$ cat src/rtl/mac_pkg.sv
// Shared types and width helpers for the multiply-accumulate stage.
package mac_pkg;

    // ACC: taking operand pairs; DONE: holding a finished sum for downstream.
    typedef enum logic {
        ACC  = 1'b0,
        DONE = 1'b1
    } mac_state_t;

    // Accumulator width: a 2W-bit product summed up to N times never overflows.
    function automatic int unsigned mac_acc_width(input int unsigned w, input int unsigned n);
        return 2 * w + $clog2(n);
    endfunction

    // Term counter width: must be able to hold the value N itself.
    function automatic int unsigned mac_cnt_width(input int unsigned n);
        return $clog2(n + 1);
    endfunction

endpackage

$ cat src/rtl/unsigned_parallel_multiplier.sv
// Combinational unsigned W x W multiplier producing a full 2W-bit product.
module unsigned_parallel_multiplier #(
    parameter int unsigned W = 4
) (
    input  logic [W-1:0]   x,
    input  logic [W-1:0]   y,
    output logic [2*W-1:0] p
);

    logic [2*W-1:0] y_ext;

    assign y_ext = {{W{1'b0}}, y};

    // Sum of shifted partial products, one per set bit of x.
    always_comb begin
        p = '0;
        for (int i = 0; i < W; i++) begin
            if (x[i]) begin
                p = p + (y_ext << i);
            end
        end
    end

endmodule

$ cat src/rtl/mac_accumulator.sv
// Dot-product stage: multiplies each accepted (x, y) pair and accumulates the
// products until N terms have been taken or a pair is flagged last, then holds
// the sum until downstream takes it.
module mac_accumulator
    import mac_pkg::*;
#(
    parameter int unsigned W  = 4,
    parameter int unsigned N  = 4,
    parameter int unsigned CW = mac_cnt_width(N),
    parameter int unsigned AW = mac_acc_width(W, N)
) (
    input  logic          clk,
    input  logic          rst,
    input  logic          in_valid,
    output logic          in_ready,
    input  logic [W-1:0]  x,
    input  logic [W-1:0]  y,
    input  logic          in_last,
    output logic          out_valid,
    input  logic          out_ready,
    output logic [AW-1:0] acc,
    output logic [CW-1:0] count
);

    mac_state_t     state_q, state_d;
    logic [AW-1:0]  acc_q, acc_d;
    logic [CW-1:0]  count_q, count_d;

    logic [2*W-1:0] p;
    logic [AW-1:0]  p_ext;
    logic [CW-1:0]  count_inc;
    logic           accept;
    logic           final_beat;

    unsigned_parallel_multiplier #(
        .W (W)
    ) u_mult (
        .x (x),
        .y (y),
        .p (p)
    );

    assign p_ext      = {{(AW - 2 * W){1'b0}}, p};
    assign count_inc  = count_q + CW'(1);
    // Readiness is gated by rst so nothing looks acceptable while resetting.
    assign in_ready   = (state_q == ACC) && !rst;
    assign accept     = in_valid && in_ready;
    assign final_beat = in_last || (count_inc == CW'(N));

    assign out_valid  = (state_q == DONE);
    assign acc        = acc_q;
    assign count      = count_q;

    // Next-state: accumulate on accept, clear the sum once it is handed off.
    always_comb begin
        state_d = state_q;
        acc_d   = acc_q;
        count_d = count_q;
        unique case (state_q)
            ACC: begin
                if (accept) begin
                    acc_d   = acc_q + p_ext;
                    count_d = count_inc;
                    if (final_beat) begin
                        state_d = DONE;
                    end
                end
            end
            DONE: begin
                if (out_ready) begin
                    state_d = ACC;
                    acc_d   = '0;
                    count_d = '0;
                end
            end
            default: begin
                state_d = ACC;
            end
        endcase
    end

    // State registers with synchronous reset taking priority over handshakes.
    always_ff @(posedge clk) begin
        if (rst) begin
            state_q <= ACC;
            acc_q   <= '0;
            count_q <= '0;
        end else begin
            state_q <= state_d;
            acc_q   <= acc_d;
            count_q <= count_d;
        end
    end

endmodule
$ cat config.mk
export PLATFORM = asap7
export DESIGN_NAME = mac_accumulator
export DESIGN_NICKNAME = d
export VERILOG_FILES = /design/src/rtl/mac_pkg.sv /design/src/rtl/unsigned_parallel_multiplier.sv /design/src/rtl/mac_accumulator.sv
export SDC_FILE = /design/constraint.sdc
export NUM_CORES = 1
export LEC_CHECK = 0
export BUFFER_PORTS_ARGS = -buffer_cell BUFx3_ASAP7_75t_R
export CAP_MARGIN = 20
export CORE_MARGIN = 1
export CORE_UTILIZATION = 45
export CORNER = BC
export DETAILED_ROUTE_END_ITERATION = 7
export GPL_TIMING_DRIVEN = 0
export MAX_ROUTING_LAYER = M5
export PLACE_DENSITY = 0.76
export SLEW_MARGIN = 10
export SYNTH_ARGS = -nofsm -noshare
export SYNTH_HDL_FRONTEND = slang
export SYNTH_HIERARCHICAL = 1
export SYNTH_MINIMUM_KEEP_SIZE = 0
export SYNTH_SLANG_ARGS = --single-unit
$ cat constraint.sdc
# times in ps, capacitances in fF
create_clock -name clk -period 800 [get_ports clk]
set_clock_uncertainty 20 [all_clocks]
set_input_delay 200 -clock clk [delete_from_list [all_inputs] [get_ports clk]]
set_output_delay 200 -clock clk [all_outputs]
set_load 5 [all_outputs]
$ cat asap7_excerpts/config.mk
# Excerpt of asap7/config.mk
# The design's config.mk overrides what is set with ?=.
export DONT_USE_CELLS          = *x1p*_ASAP7* *xp*_ASAP7*
export DONT_USE_CELLS          += SDF* ICG*
export IO_PLACER_H             ?= M4
export IO_PLACER_V             ?= M5
export MIN_ROUTING_LAYER       ?= M2
export MIN_CLK_ROUTING_LAYER   ?= M4
export MAX_ROUTING_LAYER       ?= M7
$ cat asap7_excerpts/tech.lef
# Excerpt of asap7/lef/asap7_tech_1x_201209.lef
LAYER M1
  TYPE ROUTING ;
  DIRECTION VERTICAL ;
  PITCH 0.036 ;
  WIDTH 0.018 ;
END M1
LAYER M2
  TYPE ROUTING ;
  DIRECTION HORIZONTAL ;
  WIDTH 0.018 ;
  PITCH 0.045 0.036 ;
END M2
LAYER M3
  TYPE ROUTING ;
  DIRECTION VERTICAL ;
  PITCH 0.036 ;
  WIDTH 0.018 ;
END M3
LAYER M4
  TYPE ROUTING ;
  DIRECTION HORIZONTAL ;
  PITCH 0.048 ;
  WIDTH 0.024 ;
END M4
LAYER M5
  TYPE ROUTING ;
  DIRECTION VERTICAL ;
  PITCH 0.048 ;
  WIDTH 0.024 ;
END M5
LAYER M6
  TYPE ROUTING ;
  DIRECTION HORIZONTAL ;
  PITCH 0.064 ;
  WIDTH 0.032 ;
END M6
LAYER M7
  TYPE ROUTING ;
  DIRECTION VERTICAL ;
  PITCH 0.064 ;
  WIDTH 0.032 ;
  TYPE ROUTING ;
  DIRECTION VERTICAL ;
END M7
# Excerpt of asap7/lef/asap7sc7p5t_28_R_1x_220121a.lef
SITE asap7sc7p5t
  CLASS CORE ;
  SIZE 0.054 BY 0.270 ;
END asap7sc7p5t
$ cat asap7_excerpts/setRC.tcl
# Excerpt of asap7/setRC.tcl
# Resistance in kohm and capacitance in fF, per um of wire. Final timing uses extracted values instead.
set_layer_rc -layer M2 -resistance 4.62311E-02 -capacitance 1.84542E-01
set_layer_rc -layer M3 -resistance 3.63251E-02 -capacitance 1.53955E-01
set_layer_rc -layer M4 -resistance 2.03083E-02 -capacitance 1.89434E-01
set_layer_rc -layer M5 -resistance 1.93005E-02 -capacitance 1.71593E-01
set_layer_rc -layer M6 -resistance 1.18619E-02 -capacitance 1.76146E-01
set_layer_rc -layer M7 -resistance 1.25311E-02 -capacitance 1.47030E-01
set_wire_rc -signal -resistance 3.23151E-02 -capacitance 1.73323E-01
set_wire_rc -clock -resistance 5.13971E-02 -capacitance 1.44549E-01
$ cat asap7_excerpts/cells.lib
/* An excerpt, not the whole library; the values are those that the flow read. It holds, for a
   selection of cell families, the type with the most total area after synthesis. Some cells of the
   worst setup path after layout are included. Some of that path's arcs have their delay table, with
   only the index points near the path's slews and loads. Of an arc's conditions, only those that
   set its delay on the path are kept. Units and nominal conditions, the same in each file, are
   given once. Everything else is left out. */
/* asap7/lib/NLDM/asap7sc7p5t_AO_RVT_FF_nldm_211120.lib.gz */
library (asap7sc7p5t_AO_RVT_FF_nldm_211120) {
  delay_model : table_lookup;
  capacitive_load_unit (1,ff);
  leakage_power_unit : "1pW";
  time_unit : "1ps";
  voltage_unit : "1V";
  input_threshold_pct_fall : 50;
  input_threshold_pct_rise : 50;
  nom_temperature : 0;
  nom_voltage : 0.77;
  output_threshold_pct_fall : 50;
  output_threshold_pct_rise : 50;
  slew_lower_threshold_pct_fall : 10;
  slew_lower_threshold_pct_rise : 10;
  slew_upper_threshold_pct_fall : 90;
  slew_upper_threshold_pct_rise : 90;
  operating_conditions (PVT_0P77V_0C) {
    process : 1;
    temperature : 0;
    voltage : 0.77;
  }
  lu_table_template (delay_template_7x7_x1) {
    variable_1 : input_net_transition;
    variable_2 : total_output_net_capacitance;
  }
  cell (AO21x1_ASAP7_75t_R) {
    area : 0.08748;
    leakage_power () {
      value : 82.0151;
    }
    pin (Y) {
      direction : output;
      function : "(A1 * A2) + (B)";
    }
    pin (A1) {
      direction : input;
      capacitance : 0.620008;
    }
    pin (A2) {
      direction : input;
      capacitance : 0.634173;
    }
    pin (B) {
      direction : input;
      capacitance : 0.634463;
    }
  }
  cell (AO22x1_ASAP7_75t_R) {
    area : 0.13122;
    pin (Y) {
      direction : output;
      function : "(A1 * A2) + (B1 * B2)";
      timing () {
        related_pin : "B1";
        timing_sense : positive_unate;
        timing_type : combinational;
        when : "(!A1 * A2 * B2)";
        cell_fall (delay_template_7x7_x1) {
          index_1 ("10, 20, 40");
          index_2 ("0.72, 1.44");
          values ( \
            "19.3033, 21.6672", \
            "22.463, 24.8038", \
            "27.6652, 30.0832" \
          );
        }
      }
    }
    pin (A1) {
      direction : input;
      capacitance : 0.415121;
    }
    pin (A2) {
      direction : input;
      capacitance : 0.451093;
    }
    pin (B1) {
      direction : input;
      capacitance : 0.439486;
    }
    pin (B2) {
      direction : input;
      capacitance : 0.466129;
    }
  }
}
/* asap7/lib/NLDM/asap7sc7p5t_INVBUF_RVT_FF_nldm_220122.lib.gz */
library (asap7sc7p5t_INVBUF_RVT_FF_nldm_211120) {
  lu_table_template (delay_template_7x7_x1) {
    variable_1 : input_net_transition;
    variable_2 : total_output_net_capacitance;
  }
  cell (BUFx3_ASAP7_75t_R) {
    area : 0.08748;
    pin (Y) {
      direction : output;
      function : "A";
      timing () {
        related_pin : "A";
        timing_sense : positive_unate;
        timing_type : combinational;
        cell_rise (delay_template_7x7_x1) {
          index_1 ("5, 10");
          index_2 ("2.88, 5.76, 11.52");
          values ( \
            "13.2707, 16.1685, 21.4832", \
            "14.7776, 17.6644, 22.9715" \
          );
        }
      }
    }
    pin (A) {
      direction : input;
      capacitance : 0.693513;
    }
  }
}
/* asap7/lib/NLDM/asap7sc7p5t_OA_RVT_FF_nldm_211120.lib.gz */
library (asap7sc7p5t_OA_RVT_FF_nldm_211120) {
  lu_table_template (delay_template_7x7_x1) {
    variable_1 : input_net_transition;
    variable_2 : total_output_net_capacitance;
  }
  cell (OA211x2_ASAP7_75t_R) {
    area : 0.11664;
    pin (Y) {
      direction : output;
      function : "(A1 * B * C) + (A2 * B * C)";
      timing () {
        related_pin : "B";
        timing_sense : positive_unate;
        timing_type : combinational;
        when : "(A1 * !A2 * C)";
        cell_rise (delay_template_7x7_x1) {
          index_1 ("5, 10, 20, 40");
          index_2 ("1.44, 2.88");
          values ( \
            "19.9853, 22.859", \
            "21.0047, 23.8775", \
            "23.1398, 26.0131", \
            "26.4805, 29.3783" \
          );
        }
      }
    }
    pin (A1) {
      direction : input;
      capacitance : 0.541166;
    }
    pin (A2) {
      direction : input;
      capacitance : 0.570419;
    }
    pin (B) {
      direction : input;
      capacitance : 0.437017;
    }
    pin (C) {
      direction : input;
      capacitance : 0.447261;
    }
  }
  cell (OA21x2_ASAP7_75t_R) {
    area : 0.10206;
    leakage_power () {
      value : 118.393;
    }
    pin (Y) {
      direction : output;
      function : "(A1 * B) + (A2 * B)";
    }
    pin (A1) {
      direction : input;
      capacitance : 0.618357;
    }
    pin (A2) {
      direction : input;
      capacitance : 0.64849;
    }
    pin (B) {
      direction : input;
      capacitance : 0.636321;
    }
  }
}
/* asap7/lib/NLDM/asap7sc7p5t_SIMPLE_RVT_FF_nldm_211120.lib.gz */
library (asap7sc7p5t_SIMPLE_RVT_FF_nldm_250407) {
  lu_table_template (delay_template_7x7) {
    variable_1 : input_net_transition;
    variable_2 : total_output_net_capacitance;
  }
  cell (AND2x2_ASAP7_75t_R) {
    area : 0.08748;
    cell_leakage_power : 91.3895;
    leakage_power () {
      value : 91.3895;
    }
    pin (Y) {
      direction : output;
      function : "(A * B)";
      timing () {
        related_pin : "B";
        timing_sense : positive_unate;
        timing_type : combinational;
        cell_rise (delay_template_7x7) {
          index_1 ("5, 10");
          index_2 ("1.44, 2.88");
          values ( \
            "14.5526, 17.064", \
            "16.0074, 18.5079" \
          );
        }
      }
    }
    pin (A) {
      direction : input;
      capacitance : 0.565527;
    }
    pin (B) {
      direction : input;
      capacitance : 0.577011;
    }
  }
  cell (FAx1_ASAP7_75t_R) {
    area : 0.20412;
    pin (CON) {
      direction : output;
      function : "(!A * !B) + (!A * !CI) + (!B * !CI)";
      timing () {
        related_pin : "CI";
        timing_sense : negative_unate;
        timing_type : combinational;
        when : "(A * !B)";
        cell_fall (delay_template_7x7) {
          index_1 ("40, 80");
          index_2 ("0.72, 1.44");
          values ( \
            "19.2568, 23.4233", \
            "24.2047, 29.6151" \
          );
        }
      }
    }
    pin (SN) {
      direction : output;
      function : "(A * B * !CI) + (A * !B * CI) + (!A * B * CI) + (!A * !B * !CI)";
    }
    pin (A) {
      direction : input;
      capacitance : 2.04328;
    }
    pin (B) {
      direction : input;
      capacitance : 2.24198;
    }
    pin (CI) {
      direction : input;
      capacitance : 1.65129;
    }
  }
  cell (NOR2x1_ASAP7_75t_R) {
    area : 0.08748;
    pin (Y) {
      direction : output;
      function : "(!A * !B)";
      timing () {
        related_pin : "B";
        timing_sense : negative_unate;
        timing_type : combinational;
        cell_rise (delay_template_7x7) {
          index_1 ("5, 10, 20");
          index_2 ("0.72, 1.44");
          values ( \
            "5.97304, 7.93538", \
            "7.35075, 9.4301", \
            "9.11875, 11.9025" \
          );
        }
      }
    }
    pin (A) {
      direction : input;
      capacitance : 1.08944;
    }
    pin (B) {
      direction : input;
      capacitance : 1.10419;
    }
  }
  cell (XNOR2x1_ASAP7_75t_R) {
    area : 0.17496;
    pin (Y) {
      direction : output;
      function : "(A * B) + (!A * !B)";
      timing () {
        related_pin : "B";
        timing_sense : positive_unate;
        timing_type : combinational;
        when : "A";
        cell_rise (delay_template_7x7) {
          index_1 ("10, 20, 40");
          index_2 ("0.72, 1.44, 2.88");
          values ( \
            "15.2475, 16.6891, 19.1478", \
            "16.9695, 18.4264, 20.9045", \
            "19.5197, 21.0044, 23.5344" \
          );
        }
      }
    }
    pin (A) {
      direction : input;
      capacitance : 1.68122;
    }
    pin (B) {
      direction : input;
      capacitance : 1.69924;
    }
  }
  cell (XNOR2x2_ASAP7_75t_R) {
    area : 0.16038;
    cell_leakage_power : 154.365;
    leakage_power () {
      value : 154.365;
    }
    pin (Y) {
      direction : output;
      function : "(A * B) + (!A * !B)";
    }
    pin (A) {
      direction : input;
      capacitance : 1.08224;
    }
    pin (B) {
      direction : input;
      capacitance : 1.01434;
    }
  }
}
/* asap7/lib/NLDM/asap7sc7p5t_SEQ_RVT_FF_nldm_220123.lib */
library (asap7sc7p5t_SEQ_RVT_FF_nldm_220123) {
  cell (DFFHQNx1_ASAP7_75t_R) {
    area : 0.2916;
    leakage_power () {
      value : 150.698;
    }
    pin (QN) {
      direction : output;
      function : "IQN";
    }
    pin (CLK) {
      direction : input;
      capacitance : 0.52201;
    }
    pin (D) {
      direction : input;
      capacitance : 0.62135;
    }
    ff (IQN,IQNN) {
      clocked_on : "CLK";
      next_state : "!D";
    }
  }
}
The excerpt's cells in the synthesized netlist
{"lib_cell": "DFFHQNx1", "count": 14, "area_um2": 4.082}
{"lib_cell": "AND2x2", "count": 25, "area_um2": 2.187}
{"lib_cell": "XNOR2x2", "count": 11, "area_um2": 1.764}
{"lib_cell": "AO21x1", "count": 20, "area_um2": 1.750}
{"lib_cell": "OA21x2", "count": 13, "area_um2": 1.327}
{"lib_cell": "AO22x1", "count": 8, "area_um2": 1.050}
{"lib_cell": "XNOR2x1", "count": 5, "area_um2": 0.875}
{"lib_cell": "FAx1", "count": 4, "area_um2": 0.816}
{"lib_cell": "OA211x2", "count": 6, "area_um2": 0.700}
{"lib_cell": "NOR2x1", "count": 7, "area_um2": 0.612}
{"lib_cell": "BUFx3", "count": 2, "area_um2": 0.175}
{"lib_cell": "other types (28)", "count": 114, "area_um2": 11.285}
{"lib_cell": "all cells", "count": 229, "area_um2": 26.623}

Worst setup path after layout, arc by arc
Loads are pin plus wire capacitance. Wire resistance can move a delay away from a plain table lookup.
{"block": "layout_path_start", "kind": "input port to flip-flop", "port_arrival_ps": 200.0}
{"lib_cell": "BUFx3", "pins": "A->Y", "edge_in_out": "rise->rise", "wire_delay_in_ps": 0.0, "in_slew_ps": 0.1, "fanout": 3, "output_load_fF": 6.18, "arc_delay_ps": 14.8, "out_arrival_ps": 214.8}
{"lib_cell": "BUFx6f", "pins": "A->Y", "edge_in_out": "rise->rise", "wire_delay_in_ps": 0.4, "in_slew_ps": 16.0, "fanout": 10, "output_load_fF": 9.49, "arc_delay_ps": 16.9, "out_arrival_ps": 232.1}
{"lib_cell": "AO21x1", "pins": "A1->Y", "edge_in_out": "rise->rise", "wire_delay_in_ps": 1.6, "in_slew_ps": 15.0, "fanout": 3, "output_load_fF": 2.40, "arc_delay_ps": 18.8, "out_arrival_ps": 252.5}
{"lib_cell": "NAND2x1", "pins": "B->Y", "edge_in_out": "rise->fall", "wire_delay_in_ps": 0.2, "in_slew_ps": 17.8, "fanout": 2, "output_load_fF": 1.66, "arc_delay_ps": 10.1, "out_arrival_ps": 262.8}
{"lib_cell": "AO22x1", "pins": "B1->Y", "edge_in_out": "fall->fall", "wire_delay_in_ps": 0.1, "in_slew_ps": 13.1, "fanout": 1, "output_load_fF": 0.66, "arc_delay_ps": 20.1, "out_arrival_ps": 283.0}
{"lib_cell": "AO32x1", "pins": "B1->Y", "edge_in_out": "fall->fall", "wire_delay_in_ps": 0.1, "in_slew_ps": 7.8, "fanout": 1, "output_load_fF": 0.75, "arc_delay_ps": 21.2, "out_arrival_ps": 304.3}
{"lib_cell": "BUFx2", "pins": "A->Y", "edge_in_out": "fall->fall", "wire_delay_in_ps": 0.1, "in_slew_ps": 8.7, "fanout": 2, "output_load_fF": 3.11, "arc_delay_ps": 17.1, "out_arrival_ps": 321.4}
{"lib_cell": "FAx1", "pins": "B->CON", "edge_in_out": "fall->rise", "wire_delay_in_ps": 0.1, "in_slew_ps": 11.2, "fanout": 1, "output_load_fF": 1.09, "arc_delay_ps": 18.6, "out_arrival_ps": 340.2}
{"lib_cell": "XNOR2x2", "pins": "B->Y", "edge_in_out": "rise->rise", "wire_delay_in_ps": 0.1, "in_slew_ps": 28.3, "fanout": 1, "output_load_fF": 0.62, "arc_delay_ps": 24.6, "out_arrival_ps": 364.8}
{"lib_cell": "AND2x2", "pins": "B->Y", "edge_in_out": "rise->rise", "wire_delay_in_ps": 0.0, "in_slew_ps": 6.8, "fanout": 1, "output_load_fF": 1.05, "arc_delay_ps": 14.4, "out_arrival_ps": 379.3}
{"lib_cell": "XNOR2x2", "pins": "B->Y", "edge_in_out": "rise->fall", "wire_delay_in_ps": 0.1, "in_slew_ps": 7.2, "fanout": 2, "output_load_fF": 3.00, "arc_delay_ps": 27.8, "out_arrival_ps": 407.1}
{"lib_cell": "FAx1", "pins": "B->CON", "edge_in_out": "fall->rise", "wire_delay_in_ps": 0.2, "in_slew_ps": 12.6, "fanout": 3, "output_load_fF": 3.29, "arc_delay_ps": 30.5, "out_arrival_ps": 437.8}
{"lib_cell": "FAx1", "pins": "CI->CON", "edge_in_out": "rise->fall", "wire_delay_in_ps": 0.5, "in_slew_ps": 52.1, "fanout": 2, "output_load_fF": 1.27, "arc_delay_ps": 24.2, "out_arrival_ps": 462.5}
{"lib_cell": "OR3x1", "pins": "B->Y", "edge_in_out": "fall->fall", "wire_delay_in_ps": 0.1, "in_slew_ps": 30.9, "fanout": 1, "output_load_fF": 1.16, "arc_delay_ps": 26.0, "out_arrival_ps": 488.5}
{"lib_cell": "NOR2x1", "pins": "B->Y", "edge_in_out": "fall->rise", "wire_delay_in_ps": 0.1, "in_slew_ps": 11.2, "fanout": 1, "output_load_fF": 0.60, "arc_delay_ps": 7.2, "out_arrival_ps": 495.8}
{"lib_cell": "AO221x1", "pins": "C->Y", "edge_in_out": "rise->rise", "wire_delay_in_ps": 0.0, "in_slew_ps": 8.5, "fanout": 5, "output_load_fF": 4.35, "arc_delay_ps": 24.6, "out_arrival_ps": 520.4}
{"lib_cell": "XNOR2x1", "pins": "B->Y", "edge_in_out": "rise->rise", "wire_delay_in_ps": 0.3, "in_slew_ps": 31.4, "fanout": 3, "output_load_fF": 2.29, "arc_delay_ps": 21.3, "out_arrival_ps": 542.1}
{"lib_cell": "AND4x1", "pins": "D->Y", "edge_in_out": "rise->rise", "wire_delay_in_ps": 0.2, "in_slew_ps": 28.1, "fanout": 1, "output_load_fF": 0.67, "arc_delay_ps": 23.6, "out_arrival_ps": 565.8}
{"lib_cell": "OA211x2", "pins": "B->Y", "edge_in_out": "rise->rise", "wire_delay_in_ps": 0.1, "in_slew_ps": 10.1, "fanout": 2, "output_load_fF": 1.44, "arc_delay_ps": 21.0, "out_arrival_ps": 586.9}
{"lib_cell": "OA211x2", "pins": "A1->Y", "edge_in_out": "rise->rise", "wire_delay_in_ps": 0.1, "in_slew_ps": 10.0, "fanout": 1, "output_load_fF": 1.75, "arc_delay_ps": 21.3, "out_arrival_ps": 608.3}
{"lib_cell": "XNOR2x1", "pins": "B->Y", "edge_in_out": "rise->rise", "wire_delay_in_ps": 0.1, "in_slew_ps": 11.3, "fanout": 1, "output_load_fF": 1.12, "arc_delay_ps": 16.3, "out_arrival_ps": 624.7}
{"lib_cell": "AND2x4", "pins": "B->Y", "edge_in_out": "rise->rise", "wire_delay_in_ps": 0.1, "in_slew_ps": 16.1, "fanout": 1, "output_load_fF": 0.73, "arc_delay_ps": 15.2, "out_arrival_ps": 640.0}
{"block": "layout_path_end", "t_arrival_ps": 640.1, "required_ps": 805.2, "setup_slack_ps": 165.1}

==> qor.csv <==
metric;value;unit
outcome;completed;
DIE WIDTH;9.69;um
fin crit period;635;ps
library cells used by synthesis;39;
worst vdd ir;755;uV
number of I/O pins;28;
vias in the first global route;1899;
WHS Path Cells;2;
nets;274;
DR pass1 iterations;2;
initial drt markers;19;
DIE AREA;93.9;um2
post-CTS sizing;0;
area fraction of the dominant cell type after synthesis;15.3;%
Core ar.;57.6;um2
RD Place Congestion;0.561;
Crit path top cell by count;FAx1;
Startpoint Class;input pin;
share of post-route cells with drive strength above 1;46.5;%
Synth area leader;DFFHQNx1;
Worst R2R Setup Slack;573;ps
R2R cell count;8;
Worst EP arrival;640;ps
Syn Nets;246;
flops & latches, synth;14;
Slew headroom;83.7;%
pwr dens;3980;nW/um2
max-cap violation count;0;
critical path peak fanout;10;
CTS tree;done;
HP Start;acc[9]$_SDFFE_PP0P_;
setup_tns;0;ps
worst r2r dst;acc[6]$_SDFFE_PP0P_;
Chip Height;9.69;um
Vias;1989;
Crit Path Class;input pin to register;
global route total overflow;0;
Residual DRC;0;
largest net degree at the start of global routing;11;
Inserted Diodes;0;
first-pass GRT wire length;809;um
Root Buffer Master;BUFx2;
total wire length;476;um
Post-CTS Setup Repair Bufs;0;
Layout area overhead;15.0;%
total clock buffers created by CTS;3;
crit path cell chain;BUFx3 > BUFx6f > AO21x1 > NAND2x1 > AO22x1 > AO32x1 > BUFx2 > FAx1 > XNOR2x2 > AND2x2 > XNOR2x2 > FAx1 > FAx1 > OR3x1 > NOR2x1 > AO221x1 > XNOR2x1 > AND4x1 > OA211x2 > OA211x2 > XNOR2x1 > AND2x4;
H-tree levels;1;
worst-margin pin slew;52.1;ps
Hold EP;acc[9]$_SDFFE_PP0P_;
worst hold-check path type;register to register;
Vias per Instance;6.38;
achievable frequency;1580;MHz
Slowest-stage cell, CP;FAx1;
post-route clock period utilization;79.4;%
hold-fix buffers at CTS;0;
CTS sink cnt;14;
Final Power;122;uW
Final HPWL DP;397;um
Yosys warnings;33;
largest cells by area after synthesis;DFFHQNx1 15%, AND2x2 8.2%, XNOR2x2 6.6%;
Port-buffer cells;23;
final hold violations;0;
drt wl/cell;1.53;um
clk buf depth;2;
Starting Density;46.3;%
post-route insts no fill;312;
mean post-synth cell area;0.116;um2
GRT Overall Usage;8.17;%
slowest stage delay, CP;31;ps
FF-to-FF Start;acc[0]$_SDFFE_PP0P_;
clock insertion delay at the later pin of the skew report;32;ps
Mapped Cells;229;
clock slew at reported path FFs;21;ps
Final ANT Viol Nets;0;
most frequent cells in the layout;25 x AND2x2, 25 x BUFx3, 22 x INVx1;
P_leak;21.0;nW
Site Rows;28;
Crit path required time;805;ps
RSZ-0062 raised after global routing;no;
sequential fraction of the synthesis area;15.3;%
crit end category;register;
Syn Std Cell Area;26.6;um2
placed cells;308;
final setup violation count;0;
fin. max-slew vios;0;
-- per-layer routing --
metal	track usage, %	wire [um]	part of all wire [%]	up-vias
M1	-	-	-	830
M2	13.7	191	40	1049
M3	13.8	251	53	86
M4	0.590	17	3.6	24
M5	2.20	16	3.4	0
M6	-	0	0	0
M7	-	0	0	-
-- critical path: cells and delay by family --
kind            cells  cell delay (ps)
fa+ha+maj           3               73
compound gates      6              127
xor+xnor            4               90
buf+inv             3               49
simple gates        6               96
-- cell usage after synthesis --
library cell	count
INVx3	3
NAND2x1	15
OR3x1	3
BUFx2	2
XNOR2x1	5
OR5x1	1
FAx1	4
AOI21x1	4
OAI21x1	5
BUFx4f	1
AND3x2	1
NOR2x1	7
XOR2x1	1
BUFx3	2
AND4x1	1
XNOR2x2	11
AO21x1	20
AND3x1	10
MAJx2	1
OA31x2	2
AND2x4	1
INVx1	22
AO22x1	8
AOI22x1	1
NOR3x1	3
AO32x1	12
NAND2x2	1
AO221x1	1
OR3x2	3
AO31x2	3
OR2x2	5
DFFHQNx1	14
INVx4	1
OA211x2	6
BUFx8	1
OA21x2	13
BUFx6f	6
AND2x2	25
INVx2	4
-- report_power, final --
part / internal, mW / switching, mW
Sequential: 0.0301 / 0.00266
Combinational: 0.0350 / 0.0365
Clock: 0.00807 / 0.00935
Total: 0.0732 / 0.0485
-- layout make-up --
| cell class | count | area (um2) |
|---|---|---|
| Fill cell | 323 | 27.0 |
| Multi-Input combinational cell | 173 | 19.6 |
| Sequential cell | 14 | 4.08 |
| Timing Repair Buffer | 23 | 2.01 |
| Tap cell | 56 | 1.63 |
| Inverter | 30 | 1.50 |
| Buffer | 12 | 1.49 |
| Clock buffer | 4 | 0.335 |
-- through the flow --
stage	hold slack [ps]	cell area, um2	setup slack [ps]	util [%]
2_1_floorplan	25.5	26.6	157	-
5_1_grt	29.0	30.6	151	53.2
3_3_place_gp	27.2	30.3	128	52.6
6_report	27.8	30.6	165	53.2
4_1_cts	28.1	30.6	165	53.2
3_5_place_dp	26.9	30.3	126	52.6
-- worst max path at each step --
stage | from | to | slack (ps) | cells after the start
6_report | y[1] | acc[9]$_SDFFE_PP0P_ | 165 | 22
3_5_place_dp | y[1] | acc[9]$_SDFFE_PP0P_ | 126 | 22
4_1_cts | y[1] | acc[9]$_SDFFE_PP0P_ | 165 | 22
3_3_place_gp | y[1] | acc[9]$_SDFFE_PP0P_ | 128 | 22
5_1_grt | y[1] | acc[9]$_SDFFE_PP0P_ | 151 | 22
2_1_floorplan | x[1] | acc[9]$_SDFFE_PP0P_ | 157 | 21
-- registers in the layout (all words and copies together) (netlist names) --
register / cells
acc: 10
count: 3
out_valid: 1
-- kinds of logic (layout without fill, tap and decap cells) --
kind of cell | Yosys count | count (layout) | share of synthesized area [%]
AOI/OAI and AO/OA | 75 | 75 | 32.7
buffers and inverters | 42 | 69 | 11.2
xor gates and xnor gates | 17 | 17 | 10.6
DFF | 14 | 14 | 15.3
adders and majority gates | 5 | 5 | 3.56
and+or+nand+nor | 76 | 76 | 26.6
(Power assumes the default switching activity.)
